===== config.mk =====
export PLATFORM = asap7
export DESIGN_NAME = tdm_demultiplexor
export DESIGN_NICKNAME = d
export VERILOG_FILES = /design/src/rtl/tdm_pkg.sv /design/src/rtl/tdm_frame_buffer.sv /design/src/rtl/tdm_demultiplexor.sv
export SDC_FILE = /design/constraint.sdc
export NUM_CORES = 1
export LEC_CHECK = 0
export BUFFER_PORTS_ARGS = -buffer_cell BUFx2_ASAP7_75t_R
export CAP_MARGIN = 20
export CORE_MARGIN = 2
export CORE_UTILIZATION = 45
export CORNER = BC
export CTS_BUF_LIST = BUFx4_ASAP7_75t_R BUFx8_ASAP7_75t_R
export CTS_CLUSTER_SIZE = 28
export DETAILED_ROUTE_END_ITERATION = 10
export GPL_TIMING_DRIVEN = 0
export HOLD_SLACK_MARGIN = 3.0
export PLACE_DENSITY_LB_ADDON = 0.05
export REMOVE_ABC_BUFFERS = 1
export SLEW_MARGIN = 5
export SYNTH_ARGS = -nofsm -noshare
export SYNTH_HDL_FRONTEND = slang
export SYNTH_SLANG_ARGS = --single-unit

===== constraint.sdc =====
# times in ps, capacitances in fF
create_clock -name clk -period 225 [get_ports clk]
set_input_delay 22.5 -clock clk [delete_from_list [all_inputs] [get_ports clk]]
set_output_delay 22.5 -clock clk [all_outputs]
set_load 3 [all_outputs]

===== src/rtl/tdm_pkg.sv =====
// tdm_pkg: frame geometry and receiver state encoding shared by both ends of the TDM link
package tdm_pkg;

    localparam int TDM_N_CH = 4;
    localparam int TDM_W    = 8;

    typedef enum logic {
        HUNT   = 1'b0,
        LOCKED = 1'b1
    } tdm_state_t;

endpackage


===== src/rtl/tdm_frame_buffer.sv =====
// tdm_frame_buffer: per-channel staging words and the atomically committed frame
module tdm_frame_buffer
    import tdm_pkg::*;
#(
    parameter  int N_CH = TDM_N_CH,
    parameter  int W    = TDM_W,
    localparam int CH_W = $clog2(N_CH)
) (
    input  logic              clk,
    input  logic              rst_n,
    input  logic              wr_en,
    input  logic [CH_W-1:0]   wr_idx,
    input  logic [W-1:0]      wr_data,
    input  logic              commit,
    output logic [N_CH*W-1:0] frame
);

    // The last channel is never staged: its word goes straight into the commit.
    for (genvar k = 0; k < N_CH - 1; k++) begin : g_ch
        logic [W-1:0] stage;

        always_ff @(posedge clk or negedge rst_n) begin
            if (!rst_n) begin
                stage <= '0;
            end else if (wr_en && wr_idx == CH_W'(k)) begin
                stage <= wr_data;
            end
        end

        always_ff @(posedge clk or negedge rst_n) begin
            if (!rst_n) begin
                frame[k*W +: W] <= '0;
            end else if (commit) begin
                frame[k*W +: W] <= stage;
            end
        end
    end

    always_ff @(posedge clk or negedge rst_n) begin
        if (!rst_n) begin
            frame[(N_CH-1)*W +: W] <= '0;
        end else if (commit) begin
            frame[(N_CH-1)*W +: W] <= wr_data;
        end
    end

endmodule


===== src/rtl/tdm_demultiplexor.sv =====
// tdm_demultiplexor: frame-locking FSM and channel counter that de-interleave a TDM word stream
module tdm_demultiplexor
    import tdm_pkg::*;
#(
    parameter  int N_CH = TDM_N_CH,
    parameter  int W    = TDM_W,
    localparam int CH_W = $clog2(N_CH)
) (
    input  logic              clk,
    input  logic              rst_n,
    input  logic              in_valid,
    input  logic              in_sync,
    input  logic [W-1:0]      in_data,
    output logic [N_CH*W-1:0] out_frame,
    output logic              frame_done,
    output logic [CH_W-1:0]   cur_ch,
    output logic              locked,
    output logic              sync_err
);

    tdm_state_t      state, state_nxt;
    logic [CH_W-1:0] cur_nxt;
    logic            mid, last, wr_en, commit, early, missing;

    assign locked = state == LOCKED;

    always_comb begin
        mid       = locked && cur_ch != '0;
        last      = cur_ch == CH_W'(N_CH - 1);
        wr_en     = in_valid && (in_sync || mid);
        commit    = in_valid && !in_sync && mid && last;
        early     = in_valid && in_sync && mid;
        missing   = in_valid && !in_sync && locked && cur_ch == '0;
        state_nxt = !in_valid ? state : in_sync ? LOCKED : missing ? HUNT : state;
        cur_nxt   = !in_valid ? cur_ch
                  : in_sync   ? CH_W'(1)
                  : commit    ? '0
                  : mid       ? cur_ch + CH_W'(1)
                  : '0;
    end

    always_ff @(posedge clk or negedge rst_n) begin
        if (!rst_n) begin
            state      <= HUNT;
            cur_ch     <= '0;
            frame_done <= 1'b0;
            sync_err   <= 1'b0;
        end else begin
            state      <= state_nxt;
            cur_ch     <= cur_nxt;
            frame_done <= commit;
            sync_err   <= early || missing;
        end
    end

    tdm_frame_buffer #(
        .N_CH (N_CH),
        .W    (W)
    ) u_buf (
        .clk     (clk),
        .rst_n   (rst_n),
        .wr_en   (wr_en),
        .wr_idx  (in_sync ? '0 : cur_ch),
        .wr_data (in_data),
        .commit  (commit),
        .frame   (out_frame)
    );

endmodule


# Word-level counts from Yosys, hierarchy flattened
# Index checks and enable logic that the tools add are counted.
# word_totals
output_inout_bits	37
wordCells	41
inputBits	12
register_bits	61
# classes
muxes	6
n_addsub	1
n_reduce_logical	20
n_eq_ne	3
# op_table
cell	n
logical AND 1 bit	12
two-way mux 2 bit	4
equality test 2 bit, second input constant	2
logical NOT 2 bit	2
nonzero test 2 bit	2
adder 2 x 1 -> 2 bit, second input constant	1
equality test 2 x 1 -> 1 bit, second input constant	1
logical OR 1 bit	2
two-way mux 1 bit	2
AND reduction 2 bit	1
logical NOT 1 bit	1

# Longest topological paths before layout
# Gate-level depths: netlist of run 1.
# depth
depth_word	6
depth_mapped	8
mapped_depth_nobuf	5

# Hierarchy
# A second synthesis of run 1 with hierarchy kept.
# unflattened
cells_unflattened	275
hier_area_um2	40.766
# modules_own_cells
mod	n_inst	cells_each	area_per_inst_um2	seq_area_each_um2
tdm_frame_buffer	1	244	36.552	21.228
tdm_demultiplexor	1	31	4.214	1.895

# Worst setup path before layout of run 1
# Ideal clock, no wire load.
# synth_path
path_kind	register to register
from	register cur_ch[1]
to	register u_buf.g_ch[1].stage[5]
stages_incl_launch_ff	7
n_path_buf	2
path_slack_ps	45.4
required_time_ps	210.4
period_less_slack_ps	179.6
arrival_ps	165.0
setup_ps	14.6
cell_sequence	DFFASRHQNx1 > INVx2 > OR5x1 > BUFx3 > BUFx3 > NAND2x1 > OA21x2
# synth_between
elab_chain_len	5
word_cells_on_any_way	7
classes_between	eq/ne (1); mux (1); reduce/logical (5)
# synth_rtl
item	line	source
from (decl)	tdm_demultiplexor.sv:16	output logic [CH_W-1:0] cur_ch,
from (signal assigned)	tdm_demultiplexor.sv:50	cur_ch <= cur_nxt;
nonzero test 2 bit	tdm_demultiplexor.sv:28	mid = locked && cur_ch != '0;
logical AND 1 bit	tdm_demultiplexor.sv:28	
logical OR 1 bit	tdm_demultiplexor.sv:30	wr_en = in_valid && (in_sync || mid);
logical AND 1 bit	tdm_demultiplexor.sv:30	
logical AND 1 bit *	tdm_frame_buffer.sv:25	end else if (wr_en && wr_idx == CH_W'(k)) begin
to (signal assigned)	tdm_frame_buffer.sv:26	stage <= wr_data;
to (decl)	tdm_frame_buffer.sv:20	logic [W-1:0] stage;
# Mark *: on every way between the ends. The rest lies on a longest branch, timed or not.
# A chain may end at the register's enable or synchronous reset.

# Worst setup path after layout of run 1
# layout_path
from	register cur_ch[0]
to	register u_buf.frame[10]
# layout_between
elab_chain_len	4
word_cells_on_any_way	5
classes_between	eq/ne (1); reduce/logical (4)
# layout_rtl
item	line	source
nonzero test 2 bit	tdm_demultiplexor.sv:28	
logical AND 1 bit	tdm_demultiplexor.sv:28	
logical AND 1 bit	tdm_demultiplexor.sv:31	commit = in_valid && !in_sync && mid && last;
logical AND 1 bit *	tdm_demultiplexor.sv:31	
to (signal, indexed assignment)	tdm_frame_buffer.sv:34	frame[k*W +: W] <= stage;
to (decl)	tdm_frame_buffer.sv:15	output logic [N_CH*W-1:0] frame
# Marked as above.

==> impl_metrics.ini, run 1 <==
[sta]
min_period_ps = 213
setup_ws_ps = 11.8
hold_viol = 0
worst_slew_pin_slew_ps = 223
final-setup-viol-count = 0
fmax_ghz = 4.69
maxSlewViolCount = 0
fin_crit_sh_pct = 94.8
maxSlewHeadroom_pct = 30.2
timing.setup.tns_ps = 0
rsz0062_at_grt = no
finalClockSkew_ps = 2.75
hold_ws_ps = 4.86

[floorplan]
initial_core_util_pct = 47.3
io_pins = 49
fp.dieW_um = 13.3
die_height_um = 13.3
coreArea_um2 = 82.3
die-area_um2 = 177
num_rows = 33

[cells_and_area]
stdcell_area_um2 = 47.6
layout-drive-gt1-share_pct = 36.0
n_antenna_cell = 0
final_nets = 374
n_fill_cell = 478
post-route-util_pct = 57.9
fin_cells = 433
syn2layout_area_growth_pct = 22.4

[place]
portBuffers = 48
dp_cells = 406
pre_cts_ws_ps = -9.01
place.detailed.hpwl_um = 440
dpl_cell_area_um2 = 45.2
gp_congestion = 0.538

[min_path]
hp-class = input port to flop
worstHoldStart = in_data[4]
hold_end = u_buf.g_ch[2].stage[4]
holdPathStages = 3

[detailed_routing]
route.m3.wl_um = 323
drcViolationCount = 0
wire_per_inst_um = 1.62
via_count = 2425
routed_wl_um = 702
firstDrtPassIters = 2
vias_per_cell = 5.60
wl_m2_um = 291
drtIter0Drc = 106
route.m4.wl_um = 63
dr.max_layer_used = M5
final_antenna_net_count = 0

[logic_synthesis]
yosysTopAreaCell = DFFASRHQNx1
synthTopCellsByArea = DFFASRHQNx1, OA21x2, NAND2x1
syn_area_per_cell_um2 = 0.159
syn_area_um2 = 38.9
synth_flop_cell = DFFASRHQNx1
synth_seq_area_share_pct = 59.4
synth_top_area_share_pct = 59.4
synth_most_common_cell = DFFASRHQNx1
ys_warn_count = 1
async_flop_share_pct = 100
synth_top_cells_by_count = DFFASRHQNx1, NAND2x1, OA21x2
ys_types = 22
ys_ff_latch = 61
synth_cells = 245

[outcome]
status = finished, final reports clean

[setup_path]
required_ps = 258
critical_path.max_fanout = 28
critPathLaunchType = flop
critPathArrivalTime_ps = 246
crit_path_end_kind = flop
r2r-end = u_buf.frame[10]
rr_worst_depth = 3
crit_type = flop to flop
worst_r2r_startpoint = cur_ch[0]
rrSetupSlack_ps = 12

[clock_network]
cts_tree = done
max-clock-path-buffers = 2
cts_buffers = 9
cts_root_buf = BUFx4
clk_latency_ps = 45
path_clk_slew_ps = 16
clock_sinks = 61
htree_levels = 3

[global_routing]
track_usage_pct = 5.04
grt_pass1_wl_um = 1150
grt_max_degree = 62
grt_pass1_vias = 2240
overflow = 0

[power_and_ir_drop]
clkPwrFrac_pct = 18.7
combPwrFrac_pct = 36.1
leakagePower_nw = 21.1
p_sw_share_pct = 32.9
vdd_ir_drop_max_mv = 6.44
finalPower_mw = 1.62
seq_power_share_pct = 45.2
powerDensity_nw_per_um2 = 33900
p_int_mw = 1.08
p_sw_mw = 0.532

[flow_run]
maxCapViolCount = 0
[cell families after synthesis]
kind of cell	Yosys count	synth area share, %
buf+inv	55	9.66
flops	61	59.4
other cells	1	0.112
simple gates	65	14.8
compound gates	63	16.0
[flip-flops by register name, summed over array words and instances (netlist names)]
name,cells
u_buf.frame,32
u_buf.g_ch.stage,24
frame_done,1
sync_err,1
locked,1
cur_ch,2
[worst max path at each step]
stage / end / cells past startpoint / slack (ps) / from
after floorplan: u_buf.frame[30] / 4 / 20 / cur_ch[0]
after global placement: u_buf.frame[29] / 4 / -9 / cur_ch[0]
after detailed placement: u_buf.frame[29] / 4 / -9 / cur_ch[0]
after CTS: u_buf.frame[16] / 3 / 12 / cur_ch[0]
after global routing: u_buf.frame[16] / 3 / 5 / cur_ch[0]
final: u_buf.frame[10] / 3 / 12 / cur_ch[0]
[worst max-delay path, stage by stage, from the launching register on]
cell	delay, ps
DFFASRHQNx1	62
OR5x2	66
INVx4	41
OA21x2	25
[routing by layer]
| metal | track usage [%] | up-vias |
|---|---|---|
| M7 | 0 | - |
| M6 | 0 | 0 |
| M5 | 1.97 | 0 |
| M4 | 2.30 | 38 |
| M3 | 9.21 | 127 |
| M2 | 11.4 | 1328 |
| M1 | - | 932 |
[cell usage in the layout, fill, tap and decap left out, drive strengths merged]
cell and instances:
OAI21 1, AND2 8, AO21 17, AND3 3, OA21 43, OA211 1, NOR2 8, AND4 1
TIEHI 61, INV 47, BUF 70, DFFASRHQN 61, OR5 2, AO32 1, NAND2 43
[power groups by stage]
stage          registers [mW]  logic [mW]  clock network [mW]
4_1_cts                 0.731       0.594               0.304
3_5_place_dp            0.741       0.587                   0
2_1_floorplan           0.732       0.415                   0
6_report                0.730       0.584               0.301
5_1_grt                 0.739       0.620               0.321
3_3_place_gp            0.739       0.585                   0
[area by class of cell]
cell class	count	area (um^2)	share of cell area, %
Timing Repair Buffer	58	4.23	8.87
Inverter	42	1.97	4.13
Clock inverter	4	0.262	0.551
Clock buffer	12	1.37	2.88
Timing Repair inverter	1	0.0875	0.184
Sequential cell	61	23.1	48.5
Tap cell	66	1.92	4.04
Tie cell	61	2.67	5.60
Multi-Input combinational cell	128	12.0	25.2
[timing repair]
| action | CTS | global route |
|---|---|---|
| endpoints found under the hold margin | 25 | 1 |
| setup endpoints to repair | 31 | 0 |
| setup buffers | 0 | 0 |
| gates resized for setup | 1 | 0 |
| hold buffers | 9 | 1 |
No activity file was read; power rests on OpenSTA's default activity.
==> run 2: changes to the inputs <==
- ABC_AREA: not set -> 1
==> run 2 against run 1 <==
  * First-iteration DRC count down 42%
  * Synthesized cell count up 31%
  * Utilization down 2.7 points
  * Worst hold slack about the same
  * Global-route usage up 0.56 points
  * Count of clock-buffer cells in the layout unchanged
  * Sequential cell count unchanged
  * Largest power group is now combinational logic
==> impl_metrics.ini, run 2 <==
[setup_path]
required_ps = 256
critPathLaunchType = flop
critPathArrivalTime_ps = 228
critical_path.max_fanout = 18
crit_path_end_kind = flop
crit_type = flop to flop

[clock_network]
max-clock-path-buffers = 2
clock_sinks = 61
htree_levels = 3
clk_latency_ps = 45
path_clk_slew_ps = 16
cts_buffers = 9
cts_root_buf = BUFx4
cts_tree = done

[detailed_routing]
drcViolationCount = 0
wire_per_inst_um = 1.77
via_count = 3049
drtIter0Drc = 61
final_antenna_net_count = 0
vias_per_cell = 5.83
firstDrtPassIters = 2
routed_wl_um = 928

[sta]
maxSlewViolCount = 0
hold_viol = 0
hold_ws_ps = 4.82
final-setup-viol-count = 0
fin_crit_sh_pct = 87.8
finalClockSkew_ps = 2.54
fmax_ghz = 5.06
min_period_ps = 198
worst_slew_pin_slew_ps = 216
maxSlewHeadroom_pct = 32.5
rsz0062_at_grt = no
timing.setup.tns_ps = 0

[global_routing]
m3_usage_pct = 11.0
grt_max_degree = 62
track_usage_pct = 5.60
use_m2_pct = 12.0
grt_pass1_wl_um = 1530
gr-usage-m4_pct = 2.16
grt_pass1_vias = 3012
overflow = 0
top_usage_layer = M2

[cells_and_area]
syn2layout_area_growth_pct = 18.8
final_nets = 454
largest_register_ff_count = 32
n_fill_cell = 621
multiInputGateArea_um2 = 21.3
largestRegisters = u_buf.frame (32), u_buf.g_ch.stage (24), cur_ch (2)
register_area_um2 = 23.1
post-route-util_pct = 55.2
regMostFlops = u_buf.frame
layout_common_cells = DFFASRHQNx1, TIEHIx1, NAND2x2
n_antenna_cell = 0
layout-drive-gt1-share_pct = 34.7

[logic_synthesis]
synth_flop_cell = DFFASRHQNx1
synth_top_cells_by_count = DFFASRHQNx1, NAND2x2, INVx1
async_flop_share_pct = 100
yosysTopAreaCell = DFFASRHQNx1
ys_warn_count = 1
ys_types = 26
synth_seq_area_share_pct = 46.3
synthTopCellsByArea = DFFASRHQNx1, NAND2x2, OR4x1
ys_ff_latch = 61
synth_most_common_cell = DFFASRHQNx1
syn_area_per_cell_um2 = 0.156
synth_cells = 321
synth_top_area_share_pct = 46.3
syn_area_um2 = 50.0

[floorplan]
die-area_um2 = 211
num_rows = 38
die_height_um = 14.5
coreArea_um2 = 107
fp.dieW_um = 14.5
initial_core_util_pct = 46.5
io_pins = 49

[place]
portBuffers = 48
place.detailed.hpwl_um = 597
gp_congestion = 0.537

[outcome]
status = finished, final reports clean

[power_and_ir_drop]
leakagePower_nw = 28.8
powerDensity_nw_per_um2 = 30400
vdd_ir_drop_max_mv = 8.97

[min_path]
hp-class = input port to flop

[flow_run]
maxCapViolCount = 0
==> run 2: critical path, cell delays in order, from the launching register on <==
cell and delay [ps]:
DFFASRHQNx1 43, BUFx6f 17, INVx8 7, NAND2x2 27, OR2x4 52, NAND2x1 13, NAND2x1 10
==> run 2: cells by family after synthesis <==
group	synth area share [%]
AO/OA/AOI/OAI	9.04
other	0.0875
AND/OR/NAND/NOR	33.2
flip-flops	46.3
buffers and inverters	11.4
==> run 2: final timing paths <==
kind | slack [ps] | from | cells past startpoint | to
hold reg to reg | 46 | u_buf.g_ch[2].stage[4] | 3 | u_buf.g_ch[2].stage[4]
min in group asynchronous | 13 | rst_n | 1 | u_buf.frame[12]
max in group asynchronous | 164 | rst_n | 1 | u_buf.frame[16]
setup reg to reg | 27 | cur_ch[0] | 6 | u_buf.frame[15]
hold / removal | 5 | in_data[0] | 3 | u_buf.g_ch[0].stage[0]
setup / recovery | 27 | cur_ch[0] | 6 | u_buf.frame[15]
==> run 2: layout make-up <==
| type | instances | share of cell area, % |
|---|---|---|
| Clock buffer | 12 | 2.31 |
| Timing Repair Buffer | 68 | 8.89 |
| Inverter | 65 | 5.28 |
| Tap cell | 76 | 3.73 |
| Tie cell | 61 | 4.49 |
| Clock inverter | 4 | 0.442 |
| Sequential cell | 61 | 38.9 |
| Multi-Input combinational cell | 176 | 35.9 |
==> run 2: layer usage <==
| layer | routed length [um] | share of wire [%] |
|---|---|---|
| M7 | 0 | 0 |
| M6 | 0 | 0 |
| M5 | 31 | 3.3 |
| M4 | 67 | 7.2 |
| M3 | 451 | 49 |
| M2 | 378 | 41 |
==> run 2: report_power, final <==
part / total, mW / internal [mW] / leakage [nW] / switching, mW
Sequential: 0.652 / 0.588 / 6.81 / 0.0641
Combinational: 0.854 / 0.317 / 20.7 / 0.537
Clock: 0.302 / 0.152 / 1.23 / 0.150
Total: 1.81 / 1.06 / 28.8 / 0.751
==> run 2: metrics by stage <==
| step | instances | worst slack (ps) | area (um^2) | total power [mW] |
|---|---|---|---|---|
| 5_1_grt | 523 | 20.9 | 59.4 | 1.88 |
| 2_1_floorplan | 361 | -36.7 | 50.1 | 1.31 |
| 3_3_place_gp | 485 | -85.3 | 55.8 | 1.49 |
| 6_report | 523 | 27.4 | 59.4 | 1.81 |
| 3_5_place_dp | 485 | -86.4 | 55.8 | 1.50 |
| 4_1_cts | 520 | 7.45 | 59.1 | 1.82 |
==> run 2: what timing repair did <==
item / CTS / global route
hold buffers: 9 / 1
resized for setup: 1 / 0
cloned: 2 / 0
setup buffers: 8 / 2
endpoints found under the hold margin: 25 / 1
pin swaps: 2 / 0
setup endpoints to repair: 53 / 1
==> run 3: changes to the inputs <==
- BUFFER_PORTS_ARGS: -buffer_cell BUFx2_ASAP7_75t_R -> not set
- CTS_BUF_LIST: BUFx4_ASAP7_75t_R BUFx8_ASAP7_75t_R -> not set
- DONT_BUFFER_PORTS: not set -> 1
==> run 3 against run 2 <==
  * Power shrank 6.7%
  * Largest power group unchanged
  * Critical path depth fell by 1
  * Sequential power barely moved
  * Register-to-register slack lost 9.8 ps
  * Utilization fell by 2.1 points
  * Sequential cell count unchanged
  * Non-clock buffer count shrank 28
  * Global-route usage increased by 0.12 points
  * Final cell count is 5.4% lower
  * Fmax shrank 4.7%
==> impl_metrics.ini, run 3 (same netlist as run 2, synthesis figures left out) <==
[min_path]
hp-class = input port to flop
worstHoldStart = in_data[0]

[setup_path]
rr_worst_depth = 5
crit_path_end_kind = flop
critPathArrivalTime_ps = 240
path_buf_inv = 1
rrSetupSlack_ps = 18
crit_start = cur_ch[1]
crit_slowest_cell = DFFASRHQNx1
cp.depth = 5
critPathTopFamily = simple AND/OR/NAND/NOR gates
crit_type = flop to flop
worst_path_most_repeated_cell = NAND2x2
max_stage_delay_ps = 65
critPathCapture = u_buf.frame[17]
critical_path.max_fanout = 18
critPathLaunchType = flop
required_ps = 257
r2r-end = u_buf.frame[17]
path_cells = INVx8 > NAND2x2 > OR2x4 > NAND2x2 > NAND2x2
worst_r2r_startpoint = cur_ch[1]

[clock_network]
path_clk_slew_ps = 23
max-clock-path-buffers = 2
clock_sinks = 61
cts_buffers = 9
clk_latency_ps = 45
cts_tree = done
htree_levels = 3
cts_root_buf = BUFx2

[cells_and_area]
layout_common_cells = DFFASRHQNx1, TIEHIx1, NAND2x2
largest_register_ff_count = 32
syn2layout_area_growth_pct = 14.2
n_antenna_cell = 0
fin_cells = 495
stdcell_area_um2 = 57.1
layout-drive-gt1-share_pct = 30.3
multiInputGateArea_um2 = 21.3
n_fill_cell = 583
final_nets = 426
regMostFlops = u_buf.frame
largestRegisters = u_buf.frame (32), u_buf.g_ch.stage (24), cur_ch (2)
register_area_um2 = 23.1

[sta]
final-setup-viol-count = 0
fin_crit_sh_pct = 92.2
fmax_ghz = 4.82
hold_viol = 0
maxSlewHeadroom_pct = 35.9
maxSlewViolCount = 0
rsz0062_at_grt = no
finalClockSkew_ps = 3.52
min_period_ps = 207
worst_slew_pin_slew_ps = 205

[place]
place.detailed.hpwl_um = 580
portBuffers = 0
dpl_cell_area_um2 = 52.3
dp_cells = 437
gp_congestion = 0.527

[floorplan]
die-area_um2 = 211
num_rows = 38
fp.dieW_um = 14.5
coreArea_um2 = 107
initial_core_util_pct = 46.5
die_height_um = 14.5
io_pins = 49

[detailed_routing]
drtIter0Drc = 79
via_count = 3023
drcViolationCount = 0
firstDrtPassIters = 3
wl_m2_um = 373
final_antenna_net_count = 0
vias_per_cell = 6.11
route.m3.wl_um = 437
routed_wl_um = 942
wire_per_inst_um = 1.90
route.m4.wl_um = 99

[power_and_ir_drop]
p_sw_mw = 0.719
powerDensity_nw_per_um2 = 29500
seq_power_share_pct = 38.7
vdd_ir_drop_max_mv = 8.81
p_int_mw = 0.968
leakagePower_nw = 27.0
clkPwrFrac_pct = 17.0
p_sw_share_pct = 42.6
combPwrFrac_pct = 44.4

[global_routing]
overflow = 0
grt_pass1_vias = 2964
grt_max_degree = 62
grt_pass1_wl_um = 1560
track_usage_pct = 5.72

[flow_run]
maxCapViolCount = 0

[outcome]
status = finished, final reports clean
==> run 3: cell types whose count changed in the layout (fill, tap and decap cells not counted) <==
cell    before  now
BUFx6f       3    1
INVx3        4    2
BUFx3        7    8
BUFx12       0    1
INVx2        4    2
BUFx2       58   44
BUFx4       10    0
==> run 3: stage by stage <==
step	TNS (ps)	power, mW	worst slack [ps]	hold slack [ps]	utilization [%]
after floorplan	-718	1.31	-36.7	5.60	-
after CTS	0	1.71	7.89	3.84	52.9
final	0	1.69	17.6	5.97	53.1
after global placement	-2690	1.37	-84.3	13.6	48.6
after global routing	0	1.76	11.7	3.13	53.1
after detailed placement	-2711	1.37	-84.7	11.5	48.6
==> run 3: worst min-delay path: stages <==
cell     delay [ps]
BUFx2            10
BUFx2            15
NAND3x1          11
NAND2x1           6
==> run 3: metal layers <==
layer | global-route usage (%) | vias up | share of wire (%)
M3 | 10.6 | 155 | 46
M2 | 13.0 | 1711 | 40
M1 | - | 1127 | -
M6 | 0 | 0 | 0
M5 | 1.67 | 0 | 3.4
M4 | 2.75 | 30 | 11
M7 | 0 | - | 0
==> run 3: how the worst min path moves through the flow <==
stage	end	slack, ps	depth (start not counted)
after global placement	u_buf.frame[11]	14	0
after floorplan	cur_ch[0]	6	0
after detailed placement	u_buf.frame[11]	11	0
after CTS	u_buf.g_ch[1].stage[0]	4	4
after global routing	u_buf.g_ch[1].stage[0]	3	4
final	u_buf.g_ch[1].stage[0]	6	4
==> run 3: final cells by class <==
| class | instances | area share [%] |
|---|---|---|
| inverter | 65 | 5.49 |
| tie | 61 | 4.67 |
| sequential | 61 | 40.5 |
| timing repair buffer | 40 | 5.44 |
| clock buffer | 16 | 2.68 |
| tap | 76 | 3.88 |
| multi-input combinational | 176 | 37.3 |
==> run 3: what timing repair did <==
item                                    4_1_cts  5_1_grt
hold endpoints to repair                     96        2
pin swaps                                     2        0
hold buffers                                 29        2
gates resized for setup                       1        0
endpoints found under the setup margin       53        7
gates cloned                                  2        0
setup buffers                                 8        1
==> run 3: power by group through the flow <==
stage	clock network, mW	logic, mW	registers [mW]
after floorplan	0	0.635	0.675
after global placement	0	0.681	0.686
after detailed placement	0	0.686	0.687
after CTS	0.292	0.759	0.654
after global routing	0.307	0.795	0.661
final	0.286	0.749	0.652
